### config.mk
export PLATFORM = asap7
export DESIGN_NAME = float_scale_ctrl_flat
export DESIGN_NICKNAME = d
export VERILOG_FILES = /design/src/rtl/float_scale_ctrl_if.sv /design/src/rtl/float_scale_ctrl.sv /design/src/flat_wrapper.sv
export SDC_FILE = /design/constraint.sdc
export NUM_CORES = 1
export LEC_CHECK = 0
export ABC_AREA = 1
export BUFFER_PORTS_ARGS = -buffer_cell BUFx2_ASAP7_75t_R
export CORE_MARGIN = 3
export CORE_UTILIZATION = 56
export CORNER = TC
export DETAILED_ROUTE_END_ITERATION = 8
export PLACE_DENSITY = 0.79
export SLEW_MARGIN = 20
export SYNTH_ARGS = -nofsm -noshare
export SYNTH_HDL_FRONTEND = slang
export SYNTH_SLANG_ARGS = --single-unit
### constraint.sdc
# times in ps, capacitances in fF
create_clock -name clk -period 240 [get_ports clk]
set_input_delay 24 -clock clk [delete_from_list [all_inputs] [get_ports clk]]
set_output_delay 24 -clock clk [all_outputs]
set_load 0.5 [all_outputs]
### src/rtl/float_scale_ctrl_if.sv
// -----------------------------------------------------------------------------
// float_scale_ctrl_if
//   Bundles the sample stream, control inputs and offset outputs of
//   float_scale_ctrl. clk and rst are kept as plain ports on the block.
//
//   clkena       clock enable; nothing in the controller moves while it is 0
//   i_valid      i_data qualifier
//   i_data       sample (same stream the float_rounder consumes)
//   ctrl_freeze  hold the offset; measurement keeps running
//   ctrl_load    one-cycle force-load of the offset
//   ctrl_offset  value used by ctrl_load (clamped to IWIDTH-OWIDTH)
//   o_offset     offset towards float_rounder
//   o_update     one-cycle pulse per block decision
// -----------------------------------------------------------------------------
interface float_scale_ctrl_if #(
    parameter int IWIDTH = 7,
    parameter int OWIDTH = 4
);
    localparam int OFFW = $clog2(IWIDTH - OWIDTH + 1);

    logic              clkena;
    logic              i_valid;
    logic [IWIDTH-1:0] i_data;
    logic              ctrl_freeze;
    logic              ctrl_load;
    logic [OFFW-1:0]   ctrl_offset;
    logic [OFFW-1:0]   o_offset;
    logic              o_update;

    modport master (
        output clkena, i_valid, i_data, ctrl_freeze, ctrl_load, ctrl_offset,
        input  o_offset, o_update
    );

    modport slave (
        input  clkena, i_valid, i_data, ctrl_freeze, ctrl_load, ctrl_offset,
        output o_offset, o_update
    );
endinterface

### src/rtl/float_scale_ctrl.sv
// -----------------------------------------------------------------------------
// float_scale_ctrl
//   Automatic scale controller for the float_rounder offset. ORs the samples
//   of each BLKLEN-sample block into an occupancy mask, turns the mask into a
//   leading-zero count and picks the offset that keeps the rounder window on
//   the most significant occupied bit. Smaller offsets are taken at once;
//   larger ones are approached one step per HOLD consecutive requesting blocks.
//
//   Ports:
//     clk   clock
//     rst   asynchronous, active-low reset
//     bus   float_scale_ctrl_if.slave (clkena, sample stream, control, outputs)
//
//   Pipeline (enabled cycles): last sample T -> mask T+1 -> cand T+2 ->
//   o_offset / o_update T+3.
// -----------------------------------------------------------------------------
module float_scale_ctrl #(
    parameter int    IWIDTH  = 7,
    parameter int    OWIDTH  = 4,
    parameter string SIGNREP = "UNSIGNED",
    parameter int    BLKLEN  = 16,
    parameter int    HOLD    = 4
) (
    input logic                clk,
    input logic                rst,
    float_scale_ctrl_if.slave  bus
);
    localparam int OFFW      = $clog2(IWIDTH - OWIDTH + 1);
    localparam int MAXOFF    = IWIDTH - OWIDTH;
    localparam int CNTW      = $clog2(BLKLEN);
    localparam int HCW       = (HOLD > 1) ? $clog2(HOLD) : 1;
    localparam bit IS_SIGNED = (SIGNREP == "SIGNED");

    logic [IWIDTH-1:0] acc_q,     acc_d;
    logic [CNTW-1:0]   cnt_q,     cnt_d;
    logic              s1_vld_q,  s1_vld_d;
    logic [IWIDTH-1:0] s1_mask_q, s1_mask_d;
    logic              s2_vld_q,  s2_vld_d;
    logic [OFFW-1:0]   s2_cand_q, s2_cand_d;
    logic [OFFW-1:0]   off_q,     off_d;
    logic [HCW-1:0]    hcnt_q,    hcnt_d;
    logic              upd_q,     upd_d;

    logic [IWIDTH-1:0] m;
    logic [OFFW-1:0]   load_val;

    // Leading-zero count clamped to MAXOFF. In signed mode the sign bit of the
    // mask is always cleared, so the full-width count is exactly one larger
    // than the count over [IWIDTH-2:0] (including the all-zero case).
    function automatic logic [OFFW-1:0] cand_of(input logic [IWIDTH-1:0] mask);
        int lz;
        lz = IWIDTH;
        for (int i = 0; i < IWIDTH; i++) begin
            if (mask[i]) lz = IWIDTH - 1 - i;
        end
        if (IS_SIGNED) lz = lz - 1;
        if (lz > MAXOFF) lz = MAXOFF;
        return OFFW'(lz);
    endfunction

    // Occupancy contribution of one sample: magnitude bits only when signed.
    always_comb begin
        m = bus.i_data;
        if (IS_SIGNED) begin
            m = bus.i_data ^ {IWIDTH{bus.i_data[IWIDTH-1]}};
            m[IWIDTH-1] = 1'b0;
        end
    end

    assign load_val = (int'(bus.ctrl_offset) > MAXOFF) ? OFFW'(MAXOFF) : bus.ctrl_offset;

    // NOTE: every _d starts from its _q so no path leaves a variable unassigned;
    // that is what keeps this block free of inferred latches.
    always_comb begin
        acc_d     = acc_q;
        cnt_d     = cnt_q;
        s1_vld_d  = s1_vld_q;
        s1_mask_d = s1_mask_q;
        s2_vld_d  = s2_vld_q;
        s2_cand_d = s2_cand_q;
        off_d     = off_q;
        hcnt_d    = hcnt_q;
        upd_d     = upd_q;

        if (bus.clkena) begin
            // Pipeline advance; stage valids are single-cycle tokens.
            s1_vld_d  = 1'b0;
            s2_vld_d  = s1_vld_q;
            s2_cand_d = cand_of(s1_mask_q);
            upd_d     = s2_vld_q;

            if (s2_vld_q) begin
                if (bus.ctrl_freeze) begin
                    hcnt_d = '0;
                end else if (s2_cand_q < off_q) begin
                    off_d  = s2_cand_q;            // attack: jump straight down
                    hcnt_d = '0;
                end else if (s2_cand_q == off_q) begin
                    hcnt_d = '0;
                end else if (hcnt_q == HCW'(HOLD - 1)) begin
                    off_d  = off_q + 1'b1;         // release: one step per HOLD blocks
                    hcnt_d = '0;
                end else begin
                    hcnt_d = hcnt_q + 1'b1;
                end
            end

            if (bus.i_valid) begin
                if (cnt_q == CNTW'(BLKLEN - 1)) begin
                    // Close the block with this sample; next block starts empty.
                    s1_mask_d = acc_q | m;
                    s1_vld_d  = 1'b1;
                    acc_d     = '0;
                    cnt_d     = '0;
                end else begin
                    acc_d = acc_q | m;
                    cnt_d = cnt_q + 1'b1;
                end
            end

            // Force-load overrides everything above, including a decision
            // landing in the same cycle and a sample accepted in this cycle.
            if (bus.ctrl_load) begin
                acc_d    = '0;
                cnt_d    = '0;
                s1_vld_d = 1'b0;
                s2_vld_d = 1'b0;
                upd_d    = 1'b0;
                off_d    = load_val;
                hcnt_d   = '0;
            end
        end
    end

    // NOTE: state registers use non-blocking assignments only, so every
    // register samples the values from before this edge regardless of order.
    always_ff @(posedge clk or negedge rst) begin
        if (!rst) begin
            // NOTE: the mask/candidate data registers are reset too even though
            // their valids already qualify them; it keeps X out of the pipeline.
            acc_q     <= '0;
            cnt_q     <= '0;
            s1_vld_q  <= 1'b0;
            s1_mask_q <= '0;
            s2_vld_q  <= 1'b0;
            s2_cand_q <= '0;
            off_q     <= '0;
            hcnt_q    <= '0;
            upd_q     <= 1'b0;
        end else begin
            acc_q     <= acc_d;
            cnt_q     <= cnt_d;
            s1_vld_q  <= s1_vld_d;
            s1_mask_q <= s1_mask_d;
            s2_vld_q  <= s2_vld_d;
            s2_cand_q <= s2_cand_d;
            off_q     <= off_d;
            hcnt_q    <= hcnt_d;
            upd_q     <= upd_d;
        end
    end

    assign bus.o_offset = off_q;
    assign bus.o_update = upd_q;

endmodule

### src/flat_wrapper.sv
// flat-port wrapper written by rule: the top's interface ports become plain ports
module float_scale_ctrl_flat 
#(
    parameter int    IWIDTH  = 7,
    parameter int    OWIDTH  = 4,
    parameter string SIGNREP = "        ",
    parameter int    BLKLEN  = 16,
    parameter int    HOLD    = 4
)
  (clk, rst, bus_clkena, bus_i_valid, bus_i_data, bus_ctrl_freeze, bus_ctrl_load, bus_ctrl_offset, bus_o_offset, bus_o_update);
  float_scale_ctrl_if #(.IWIDTH(IWIDTH), .OWIDTH(OWIDTH)) bus_i ();
  input logic clk;
  input logic rst;
  input wire logic [$bits(bus_i.clkena)-1:0] bus_clkena;
  input wire logic [$bits(bus_i.i_valid)-1:0] bus_i_valid;
  input wire logic [$bits(bus_i.i_data)-1:0] bus_i_data;
  input wire logic [$bits(bus_i.ctrl_freeze)-1:0] bus_ctrl_freeze;
  input wire logic [$bits(bus_i.ctrl_load)-1:0] bus_ctrl_load;
  input wire logic [$bits(bus_i.ctrl_offset)-1:0] bus_ctrl_offset;
  output wire logic [$bits(bus_i.o_offset)-1:0] bus_o_offset;
  output wire logic [$bits(bus_i.o_update)-1:0] bus_o_update;
  assign bus_i.clkena = bus_clkena;
  assign bus_i.i_valid = bus_i_valid;
  assign bus_i.i_data = bus_i_data;
  assign bus_i.ctrl_freeze = bus_ctrl_freeze;
  assign bus_i.ctrl_load = bus_ctrl_load;
  assign bus_i.ctrl_offset = bus_ctrl_offset;
  assign bus_o_offset = bus_i.o_offset;
  assign bus_o_update = bus_i.o_update;
  float_scale_ctrl #(.IWIDTH(IWIDTH), .OWIDTH(OWIDTH), .SIGNREP(SIGNREP), .BLKLEN(BLKLEN), .HOLD(HOLD)) u_core (.clk(clk), .rst(rst), .bus(bus_i));
endmodule
Word level (Yosys, flattened, before mapping)
Index checks and enable logic that the tools add are counted.
Cells by class
  add/subtract/negate cells: 3
  multipliers: 0
  divide/modulo/power cells: 0
  magnitude comparators: 2
  eq/ne operators: 5
  shifts and indexed selects: 0
  muxes and demuxes: 32
  bitwise operators: 1
  reductions and logical operators: 7
Operators by type and width (number)
  32-bit by 3-bit greater-than comparator with 1-bit output, second input constant: 1
  32-bit 2-to-1 mux: 1
  2-bit 2-to-1 mux: 15
  7-bit 2-to-1 mux: 3
  3-bit 2-to-1 mux: 4
  4-bit 2-to-1 mux: 3
  7-bit OR: 1
  1-bit 2-to-1 mux: 6
  5-bit AND reduction: 1
  2-bit by 1-bit adder with 2-bit output, second input constant: 2
  4-bit by 1-bit adder with 4-bit output, second input constant: 1
  4-bit == test, second input constant: 1
  2-bit AND reduction: 2
  2-bit nonzero test: 2
  3-bit by 2-bit inequality test with 1-bit output, second input constant: 1
  3-bit AND reduction: 1
  3-bit nonzero test: 1
  2-bit == test: 1
  2-bit == test, second input constant: 1
  2-bit < comparator: 1
  2-bit by 1-bit inequality test with 1-bit output, second input constant: 1
Storage, ports and cells
  bits in registers: 27
  latch bits: 0
  bits in writable memories: 0
  bits in read-only memories: 0
  input bits: 15
  output and inout bits: 3
  memories kept: 0

Logic depth before layout (Yosys ltp)
Gate-level depths: netlist of run 1.
  word-level depth: 10
  depth in mapped cells: 8
  mapped depth without buffers: 8

Worst setup path after synthesis of run 1
Ideal clock, no wire load.
  kind: register to register
  start: register u_core.off_q[1], in the netlist u_core.bus.o_offset[1]
  end: register u_core.off_q[0], in the netlist u_core.bus.o_offset[0]
  setup time: 20.8 ps
  data arrival time: 196.6 ps
  data required time: 219.2 ps
  setup slack: 22.6 ps
  stages on the path, launching flop included: 9
  clock period less this slack: 217.4 ps
  cells stage by stage: DFFASRHQNx1 -> INVx5 -> NAND2x2 -> INVx2 -> OAI21x1 -> NAND2x1 -> OAI21x1 -> NAND2x1 -> NAND2x2
On the way
  longest elaborated chain between the ends: 5
Ends and longest elaborated chain
  start, declared: line float_scale_ctrl.sv:40  | logic [OFFW-1:0] off_q, off_d;
  start signal, assigned: line float_scale_ctrl.sv:147  | off_q <= '0;
  start signal, assigned: line float_scale_ctrl.sv:157  | off_q <= off_d;
  2-bit < comparator: line float_scale_ctrl.sv:95  | end else if (s2_cand_q < off_q) begin
  2-bit 2-to-1 mux: line float_scale_ctrl.sv:95
  2-bit 2-to-1 mux: line float_scale_ctrl.sv:93  | if (bus.ctrl_freeze) begin
  2-bit 2-to-1 mux: line float_scale_ctrl.sv:92  | if (s2_vld_q) begin
  2-bit 2-to-1 mux: line float_scale_ctrl.sv:123  | if (bus.ctrl_load) begin
Parallel ways exist; a longest one is shown, timed or not. The select of a mux whose other input is x is not followed.
A chain may end at the register's enable or synchronous reset.

Final worst setup path of run 1
  start: register u_core.s2_cand_q[1]
  end: register u_core.off_q[0], in the netlist u_core.bus.o_offset[0]
On the way
  longest elaborated chain between the ends: 5
Ends and longest elaborated chain
  start, declared: line float_scale_ctrl.sv:39  | logic [OFFW-1:0] s2_cand_q, s2_cand_d;
  start signal, assigned: line float_scale_ctrl.sv:156  | s2_cand_q <= s2_cand_d;
  2-bit < comparator: line float_scale_ctrl.sv:95
  2-bit 2-to-1 mux: line float_scale_ctrl.sv:95
  2-bit 2-to-1 mux: line float_scale_ctrl.sv:93
  2-bit 2-to-1 mux: line float_scale_ctrl.sv:92
  2-bit 2-to-1 mux: line float_scale_ctrl.sv:123
Parallel ways exist; a longest one is shown, timed or not. The select of a mux whose other input is x is not followed.

==> results of run 1 <==
worst min-delay path by stage:
stage	from	to	slack (ps)	cells past startpoint
final	bus_i_data[4]	u_core.s1_mask_q[4]$_DFFE_PN0P_	9	4
after global routing	bus_i_data[4]	u_core.s1_mask_q[4]$_DFFE_PN0P_	7	4
after CTS	bus_i_data[4]	u_core.s1_mask_q[4]$_DFFE_PN0P_	8	4
after detailed placement	rst	u_core.acc_q[6]$_DFFE_PN0P_	39	1
after global placement	rst	u_core.cnt_q[0]$_DFFE_PN0P_	38	1
after floorplan	rst	u_core.acc_q[4]$_DFFE_PN0P_	3	0
cells in the mapped netlist (all sizes together):
cell type,n,share of area (%)
AND2,4,2.0
AND3,3,1.5
AO21,6,3.0
AO22,5,3.7
AO31,2,2.6
AO32,1,0.66
AOI21,6,3.9
BUF,4,3.0
DFFASRHQN,19,40
INV,24,6.8
NAND2,15,8.4
NOR2,20,9.8
NOR3,1,1.6
OA21,6,3.4
OAI21,10,6.6
OR3,1,0.49
TIEHI,1,0.25
XOR2,2,1.8
cells by family after synthesis:
logic type / synth area share (%)
compound gates: 23.9
xor+xnor: 1.80
buf+inv: 9.75
flops: 40.5
other cells: 0.246
simple gates: 23.8
flip-flops by register name (all words and copies together) (netlist names):
| signal | count |
|---|---|
| u_core.hcnt_q | 2 |
| u_core.bus.o_offset | 2 |
| u_core.s2_vld_q | 1 |
| u_core.s1_mask_q | 3 |
| u_core.s2_cand_q | 2 |
| u_core.cnt_q | 4 |
| u_core.s1_vld_q | 1 |
| u_core.bus.o_update | 1 |
| u_core.acc_q | 3 |
where the power goes:
part / internal (mW) / switching (mW) / total [mW]
sequential: 0.0793 / 0.0123 / 0.0916
clock: 0.0170 / 0.0285 / 0.0455
combinational: 0.0433 / 0.0570 / 0.100
worst register-to-register path, stage by stage (launching register included):
cell and delay [ps]:
DFFASRHQNx1 92, NAND2x2 32, INVx2 11, OAI21x1 16, NAND2x1 13, OAI21x1 22, NAND2x1 18, NAND2x2 12
final cells by class:
class	instances	area share, %
multi-input combinational	82	42.2
inverter	24	5.80
clock buffer	4	1.40
timing repair buffer	19	6.84
tap	38	5.31
sequential	19	34.5
tie	19	3.98
metal layers:
layer | global-route usage (%) | part of all wire, %
M2 | 5.08 | 32
M7 | 0 | 0
M4 | 1.46 | 9.6
M5 | 1.56 | 7.9
M6 | 0 | 0
M3 | 5.40 | 49
metrics by stage:
step           hold WS, ps  cells  utilization (%)  setup slack, ps  power [mW]
2_1_floorplan         2.84    148                -             22.6       0.175
3_3_place_gp          38.3    197             71.1             11.5       0.190
4_1_cts               8.13    204             72.9             4.36       0.237
5_1_grt               7.42    205             73.2           0.0355       0.248
6_report              8.86    205             73.2             8.66       0.237
3_5_place_dp          38.9    197             71.1             9.40       0.191
layout by cell type, fill, tap and decap left out:
cell	count
BUFx2	20
AO31x2	2
INVx1	18
TIEHIx1	19
AO21x2	1
INVx2	4
OA21x2	6
AND3x1	3
AO22x1	5
DFFASRHQNx1	19
AO21x1	5
AND2x2	4
NAND2x2	3
OR3x1	1
NOR2x1	20
XOR2x2	2
AO32x1	1
NOR3x2	1
INVx4	1
OAI21x1	10
BUFx3	3
AOI21x1	6
INVx5	1
NAND2x1	12
timing repair:
| item | 4_1_cts | 5_1_grt |
|---|---|---|
| endpoints found under the setup margin | 0 | 2 |
| endpoints found under the hold margin | 21 | 0 |
| setup buffers | 0 | 1 |
| hold buffers | 3 | 0 |
==> impl_metrics.yaml, run 1 <==
layout:
  final_area_um2: 20.9
  drive_above_1_share_pct: 28.7
  ff_latch_area_um2: 7.20
  nets: 183
  fill_cells: 158
  area_growth_pct: 17.4
  diodes: 0
  multi_input_area_um2: 8.81
clock_tree:
  post_cts_resized: 0
  clk_pin_slew_ps: 32
  clock_latency_ps: 46
  cts_tree: "built"
  clk_path_buf_depth: 2
  htreeDepth: 1
  clkSinkCount: 19
  cts-buffers-inserted: 3
  cts_root_buf: "BUFx2"
critical_path:
  crit_path_top_delay_cell: "DFFASRHQNx1"
  cp.arrival_ps: 261
  path_cells: "NAND2x2, INVx2, OAI21x1, NAND2x1, OAI21x1, NAND2x1, NAND2x2"
  cp.required_ps: 270
  rr_worst_depth: 7
  cp.buffers_inverters: 1
  r2r-end: "u_core.bus.o_offset[0]$_DFFE_PN0P_"
  crit_cells: 7
  startpoint: "u_core.s2_cand_q[1]$_DFFE_PN0P_"
  regToRegSetupSlack_ps: 9
  critPathTopFamily: "flip-flops"
  worst_setup_path_start_kind: "flip-flop"
  cpPeakStageDelay_ps: 92
  endpoint_kind: "flip-flop"
  r2r-start: "u_core.s2_cand_q[1]$_DFFE_PN0P_"
  critPathCapture: "u_core.bus.o_offset[0]$_DFFE_PN0P_"
  path_max_fanout: 6
  critPathKind: "reg -> reg"
sta:
  tightestPinTransition_ps: 95.3
  post-route-period-util_pct: 96.4
  drv_slew: 0
  skew_ps: 3.78
  period_minus_slack_ps: 231
  grt_setup_unrepaired: "false"
  fmax_mhz: 4320
  hold_viol: 0
  relSlewSlack_pct: 70.2
  fin_setup_tns_ps: 0
  setup_viol: 0
floorplan:
  core_area_um2: 28.5
  rows: 19
  dieHeight_um: 11.6
  pin_count: 18
  initial_core_util_pct: 62.3
  dieWidth_um: 11.6
  dieArea_um2: 135
global_routing:
  track_usage_pct: 2.75
  grt_first_pass_wirelength_um: 490
  gr-total-overflow: 0
  grt_pass1_vias: 1126
  grt_max_degree: 20
placement:
  gp_congestion: 0.485
  portBuffers: 13
  placed_area_um2: 20.3
  hpwl_um: 240
drt:
  wl_per_cell_um: 1.42
  viasPerCell: 5.69
  wl_um: 291
  num_vias: 1166
  dr_wl_m3_um: 144
  drtIter0Drc: 8
  dr.pass1.iters: 2
  drc: 0
  routedLengthm2_um: 94
  wl_m4_um: 28
  antenna_left: 0
yosys:
  synth_area_um2: 17.8
  syn_inst: 130
  ys.warnings.count: 1
  ys_seq_elements: 19
  avgSynthCellArea_um2: 0.137
  yosysUniqueCellTypes: 24
  yosysSeqAreaShare_pct: 40.5
pwr:
  power_density_nw_per_um2: 11400
  p_leak_nw: 13.0
  ir_drop_v: 0.00671
run:
  max_cap_viol_count: 0
outcome:
  status: "finished clean"
hold_path:
  hold_path.class: "in -> reg"
(Power assumes the default switching activity.)
==> run 2: changes to the inputs <==
--- a/config.mk
+++ b/config.mk
@@ -5,13 +5,11 @@
 export SDC_FILE = /design/constraint.sdc
 export NUM_CORES = 1
 export LEC_CHECK = 0
-export ABC_AREA = 1
 export BUFFER_PORTS_ARGS = -buffer_cell BUFx2_ASAP7_75t_R
-export CORE_MARGIN = 3
-export CORE_UTILIZATION = 56
+export CORE_UTILIZATION = 55
 export CORNER = TC
 export DETAILED_ROUTE_END_ITERATION = 8
-export PLACE_DENSITY = 0.79
+export PLACE_DENSITY = 0.78
 export SLEW_MARGIN = 20
 export SYNTH_ARGS = -nofsm -noshare
 export SYNTH_HDL_FRONTEND = slang
==> run 2 against run 1 <==
Against the previous run:
- the run now ends with setup timing unresolved
- setup slack got worse by 9.0 ps
- largest cell class unchanged
- via count increased by 3.1%
- hold slack worse by 0.45 ps
- final cell count is 0.98% lower
- total power fell by 3.1%
- global-route usage rose by 4.0 points
- first-iteration DRC count rose by 110%
- critical path type unchanged
- clock skew up 0.90 ps
==> impl_metrics.yaml, run 2 <==
drt:
  antenna_left: 0
  routedLengthm2_um: 88
  wl_per_cell_um: 1.31
  wl_um: 265
  highest_layer: "M5"
  wl_m4_um: 26
  drc: 0
  num_vias: 1202
  dr.pass1.iters: 2
  dr_wl_m3_um: 136
  viasPerCell: 5.92
  drtIter0Drc: 17
hold_path:
  hold_path.class: "in -> reg"
layout:
  diodes: 0
  largest_reg_flops: 4
  area_growth_pct: 26.6
  largest_register: "u_core.cnt_q"
  fill_cells: 157
  layout_commonest_cell: "INVx1"
  nets: 181
  final_core_util_pct: 73.7
  final_cell_mix: "20 x INVx1, 19 x BUFx2, 19 x DFFASRHQNx1, 19 x TIEHIx1, 12 x BUFx3"
  drive_above_1_share_pct: 32.7
  top_regs: "u_core.cnt_q: 4 flops, u_core.acc_q: 3 flops, u_core.s1_mask_q: 3 flops"
yosys:
  yosysSeqAreaShare_pct: 45.1
  yosys-top-cells-area: "DFFASRHQNx1 45%, AO21x1 6.0%, INVx1 5.5%"
  yosysMostFrequentCell: "INVx1"
  ys_seq_elements: 19
  ys.warnings.count: 1
  synth_top_cell_by_area: "DFFASRHQNx1"
  synthXorXnorAreaFrac_pct: 2.10
  async_flop_share_pct: 100
  ys.flop_type: "DFFASRHQNx1"
  yosys.area_share.simple_pct: 21.8
  synth_fa_ha_area_share_pct: 0
  synth_comb_area_leader: "compound AO/OA/AOI/OAI gates"
  synth_compound_gate_area_share_pct: 23.0
  syn_inst: 118
  synth_area_um2: 16.0
  synth_top_area_share_pct: 45.1
  avgSynthCellArea_um2: 0.135
  ys_top_cells_by_count: "20 x INVx1, 19 x DFFASRHQNx1, 11 x AO21x1"
  yosysUniqueCellTypes: 26
clock_tree:
  cts-buffers-inserted: 3
  cts_tree: "built"
  clk_pin_slew_ps: 34
  htreeDepth: 1
  cts_root_buf: "BUFx2"
  clk_path_buf_depth: 2
  post_cts_resized: 0
  clock_latency_ps: 47
  clkSinkCount: 19
sta:
  grt_setup_unrepaired: "true"
  period_minus_slack_ps: 240
  hold_viol: 0
  fmax_mhz: 4160
  fin_setup_tns_ps: -0.299
  post-route-period-util_pct: 100
  drv_slew: 0
  relSlewSlack_pct: 73.0
  tightestPinTransition_ps: 86.5
  worst_slack_ps: -0.299
  skew_ps: 4.68
  setup_viol: 1
critical_path:
  cp.arrival_ps: 284
  endpoint_kind: "flip-flop"
  cp.buffers_inverters: 0
  path_max_fanout: 4
  critPathTopFamily: "compound AO/OA/AOI/OAI gates"
  regToRegSetupSlack_ps: -0.3
  path_cells: "XNOR2x1, AO21x1, OA211x2, OR5x1, OA21x2"
  cp.required_ps: 283
  rr_worst_depth: 5
  worst_setup_path_start_kind: "flip-flop"
  crit_cells: 5
  critPathKind: "reg -> reg"
  cpPeakStageDelay_ps: 82
  crit_path_top_delay_cell: "DFFASRHQNx1"
  critPathCapture: "u_core.bus.o_offset[0]$_DFFE_PN0P_"
  r2r-end: "u_core.bus.o_offset[0]$_DFFE_PN0P_"
  r2r-start: "u_core.s2_cand_q[1]$_DFFE_PN0P_"
  startpoint: "u_core.s2_cand_q[1]$_DFFE_PN0P_"
pwr:
  ir_drop_v: 0.00766
  power_mw: 0.230
  internal_power_mw: 0.152
  seqPwrFrac_pct: 40.2
  power_density_nw_per_um2: 11400
  clkPwrFrac_pct: 25.8
  p_leak_nw: 14.2
  pwr-share-comb_pct: 34.0
  p_sw_mw: 0.0777
  swShare_pct: 33.8
global_routing:
  grt_pass1_vias: 1122
  grt_max_degree: 20
  gr-total-overflow: 0
  track_usage_pct: 6.78
  grt_first_pass_wirelength_um: 462
floorplan:
  initial_core_util_pct: 58.2
  dieHeight_um: 7.39
  core_area_um2: 27.4
  dieWidth_um: 7.39
  rows: 19
  pin_count: 18
  dieArea_um2: 54.6
placement:
  portBuffers: 13
  place_ws_ps: -0.119
  hpwl_um: 206
  gp_congestion: 0.507
run:
  max_cap_viol_count: 0
outcome:
  violations: "setup timing"
  status: "finished, violations left"
==> run 2: logic make-up after synthesis <==
| logic type | count (synthesis) |
|---|---|
| simple gates | 38 |
| compound gates | 34 |
| buf+inv | 24 |
| flops | 19 |
| xor+xnor | 2 |
| other cells | 1 |
==> run 2: how the worst min path moves through the flow <==
stage	cells past startpoint	endpoint	from	slack, ps
floorplan	0	u_core.acc_q[4]$_DFFE_PN0P_	rst	3
global placement	1	u_core.hcnt_q[1]$_DFFE_PN0P_	rst	39
detailed placement	1	u_core.hcnt_q[0]$_DFFE_PN0P_	rst	39
CTS	3	u_core.s2_vld_q$_DFFE_PN0P_	bus_clkena	7
global route	4	u_core.acc_q[4]$_DFFE_PN0P_	bus_i_data[4]	7
finish	3	u_core.s1_vld_q$_DFFE_PN0P_	bus_ctrl_load	8
==> run 2: per-layer routing <==
metal / vias up / GRT usage [%]
M1: 476 / -
M2: 657 / 14.4
M3: 59 / 13.8
M4: 10 / 2.00
M5: 0 / 3.10
M6: 0 / 0
M7: - / 0
==> run 2: cell type report <==
cell class | instances | area [um^2] | share of cell area [%]
Timing Repair Buffer | 28 | 2.22 | 11.0
Tie cell | 19 | 0.831 | 4.11
Tap cell | 38 | 1.11 | 5.48
Multi-Input combinational cell | 74 | 7.49 | 37.1
Inverter | 21 | 0.933 | 4.62
Clock buffer | 4 | 0.423 | 2.09
Sequential cell | 19 | 7.20 | 35.6
==> run 2: repair_timing <==
| item | in CTS | in global routing |
|---|---|---|
| hold buffers | 3 | 0 |
| setup buffers | 1 | 0 |
| gates cloned | 0 | 0 |
| setup endpoints to repair | 1 | 1 |
| endpoints found under the hold margin | 21 | 0 |
==> run 2: worst min-delay path, stage by stage <==
cell and delay, ps:
BUFx2 14, BUFx3 24, OAI22x1 11
==> run 2: power groups by stage <==
stage	Clock, mW	Combinational (mW)	Sequential, mW
6_report	0.0593	0.0783	0.0924
5_1_grt	0.0627	0.0823	0.0932
4_1_cts	0.0605	0.0784	0.0924
3_5_place_dp	0	0.0748	0.0949
3_3_place_gp	0	0.0741	0.0947
2_1_floorplan	0	0.0566	0.0926
==> run 2: per-stage QoR <==
stage                     hold slack [ps]  instances  cell area (um^2)
after floorplan                      2.84        136              16.8
final                                8.41        203              20.2
after detailed placement             39.0        195              19.5
after global routing                 6.96        203              20.2
after global placement               38.7        195              19.5
after CTS                            7.19        203              20.2
==> run 3: changes to the inputs <==
--- a/config.mk
+++ b/config.mk
@@ -6,10 +6,13 @@
 export NUM_CORES = 1
 export LEC_CHECK = 0
 export BUFFER_PORTS_ARGS = -buffer_cell BUFx2_ASAP7_75t_R
-export CORE_UTILIZATION = 55
+export CELL_PAD_IN_SITES_DETAIL_PLACEMENT = 1
+export CELL_PAD_IN_SITES_GLOBAL_PLACEMENT = 1
+export CORE_ASPECT_RATIO = 1.5
+export CORE_UTILIZATION = 44
 export CORNER = TC
 export DETAILED_ROUTE_END_ITERATION = 8
-export PLACE_DENSITY = 0.78
+export PLACE_DENSITY_LB_ADDON = 0.1
 export SLEW_MARGIN = 20
 export SYNTH_ARGS = -nofsm -noshare
 export SYNTH_HDL_FRONTEND = slang
==> run 3 against run 2 <==
Against the previous run:
- the flow now finishes without violations
- clock-buffer cell count unchanged
- final cell count up 8.9%
- total power down 6.2%
- non-clock buffer count up 2
- die area up 19%
- combinational power up 2%
- setup slack better by 3.9 ps
- maximum frequency up 1.7%
- clock skew up 0.43 ps
- clock power down 24%
- final area up 2.5%
- sequential cell count unchanged
- critical endpoint unchanged
==> impl_metrics.yaml, run 3 (synthesis gave the netlist of run 2 again) <==
global_routing:
  grt_max_degree: 14
  track_usage_pct: 6.66
  grt_pass1_vias: 1217
  gr-total-overflow: 0
  grt_first_pass_wirelength_um: 562
floorplan:
  core_area_um2: 35.4
  dieWidth_um: 6.92
  dieHeight_um: 9.38
  initial_core_util_pct: 45.1
  rows: 27
  pin_count: 18
  dieArea_um2: 64.9
clock_tree:
  clock_latency_ps: 46
  cts-buffers-inserted: 3
  htreeDepth: 1
  clkSinkCount: 19
  cts_tree: "built"
  clk_pin_slew_ps: 31
  cts_root_buf: "BUFx2"
  post_cts_resized: 0
  clk_path_buf_depth: 2
layout:
  largest_register: "u_core.cnt_q"
  nets: 183
  diodes: 0
  largest_reg_flops: 4
  drive_above_1_share_pct: 33.5
  layout_commonest_cell: "BUFx2"
  area_growth_pct: 29.7
  final_core_util_pct: 58.4
  fill_cells: 294
  final_cell_mix: "21 x BUFx2, 20 x INVx1, 19 x DFFASRHQNx1, 19 x TIEHIx1, 13 x BUFx3"
  instances_no_fill: 221
  top_regs: "u_core.cnt_q: 4 flops, u_core.acc_q: 3 flops, u_core.s1_mask_q: 3 flops"
sta:
  skew_ps: 5.11
  relSlewSlack_pct: 82.6
  post-route-period-util_pct: 98.5
  tightestPinTransition_ps: 55.6
  holdWs_ps: 6.89
  drv_slew: 0
  setup_viol: 0
  period_minus_slack_ps: 236
  hold_viol: 0
  fmax_mhz: 4230
  fin_setup_tns_ps: 0
pwr:
  power_density_nw_per_um2: 10400
  ir_drop_v: 0.00463
  p_leak_nw: 14.3
  power_mw: 0.216
placement:
  dp.cells: 211
  hpwl_um: 255
  gp_congestion: 0.501
  portBuffers: 13
critical_path:
  endpoint_kind: "flip-flop"
  cp.arrival_ps: 281
  worst_setup_path_start_kind: "flip-flop"
  critPathKind: "reg -> reg"
  regToRegSetupSlack_ps: 4
  cpPeakStageDelay_ps: 71
  r2r-start: "u_core.bus.o_offset[0]$_DFFE_PN0P_"
  path_cells: "XNOR2x2, AO21x1, OA211x2, OR5x1, OA21x2"
  critPathCapture: "u_core.bus.o_offset[0]$_DFFE_PN0P_"
  crit_path_top_delay_cell: "DFFASRHQNx1"
  startpoint: "u_core.bus.o_offset[0]$_DFFE_PN0P_"
  rr_worst_depth: 5
  r2r-end: "u_core.bus.o_offset[0]$_DFFE_PN0P_"
  path_max_fanout: 3
  cp.required_ps: 285
drt:
  wl_per_cell_um: 1.52
  drc: 0
  drtIter0Drc: 33
  antenna_left: 0
  num_vias: 1221
  dr.pass1.iters: 2
  wl_um: 336
  viasPerCell: 5.52
hold_path:
  hold_path.class: "in -> async"
outcome:
  status: "finished clean"
run:
  max_cap_viol_count: 0
-- run 3: cell type report --
class / instances / area, um^2 / share of cell area, %
repair buffers: 30 / 2.38 / 11.5
inverters: 21 / 0.933 / 4.51
multi-input cells: 74 / 7.49 / 36.2
tie cells: 19 / 0.831 / 4.01
flip-flops and latches: 19 / 7.20 / 34.8
well taps: 54 / 1.57 / 7.61
clock buffers: 4 / 0.292 / 1.41
-- run 3: what timing repair did --
| action | CTS | global route |
|---|---|---|
| endpoints found under the setup margin | 0 | 2 |
| hold buffers | 4 | 0 |
| endpoints found under the hold margin | 20 | 0 |
| setup buffers | 0 | 2 |
-- run 3: worst max-delay path: cells and delay by family (launching register included) --
family	cells	cell delay, ps
xor gates and xnor gates	1	40
and+or+nand+nor	1	43
AOI/OAI and AO/OA	3	81
DFF	1	71
-- run 3: worst min-delay path by stage --
stage	from	to	slack [ps]	cells past startpoint
after floorplan	rst	u_core.acc_q[4]$_DFFE_PN0P_	3	0
after global placement	rst	u_core.hcnt_q[1]$_DFFE_PN0P_	38	1
after detailed placement	rst	u_core.bus.o_update$_DFFE_PN0P_	40	1
after CTS	rst	u_core.s2_cand_q[1]$_DFFE_PN0P_	5	3
after global routing	rst	u_core.s2_cand_q[1]$_DFFE_PN0P_	4	3
final	rst	u_core.s1_mask_q[5]$_DFFE_PN0P_	7	3
-- run 3: layer usage --
| metal | vias to the layer above | routed length, um | global-route usage, % |
|---|---|---|---|
| M7 | - | 0 | 0 |
| M5 | 0 | 6 | 1.81 |
| M2 | 693 | 115 | 12.5 |
| M4 | 6 | 19 | 1.71 |
| M1 | 480 | - | - |
| M6 | 0 | 0 | 0 |
| M3 | 42 | 194 | 15.8 |
-- run 3: per-stage QoR --
step	cell area, um^2	worst slack (ps)
after floorplan	16.8	0.346
after global placement	19.9	4.96
after detailed placement	19.9	2.50
after CTS	20.5	1.32
after global routing	20.7	-0.784
final	20.7	3.64
-- run 3: power breakdown --
part | internal (mW) | leakage, nW | switching (mW)
Sequential | 0.0797 | 3.05 | 0.0110
Combinational | 0.0409 | 10.9 | 0.0390
Clock | 0.0170 | 0.273 | 0.0281
Total | 0.138 | 14.3 | 0.0781
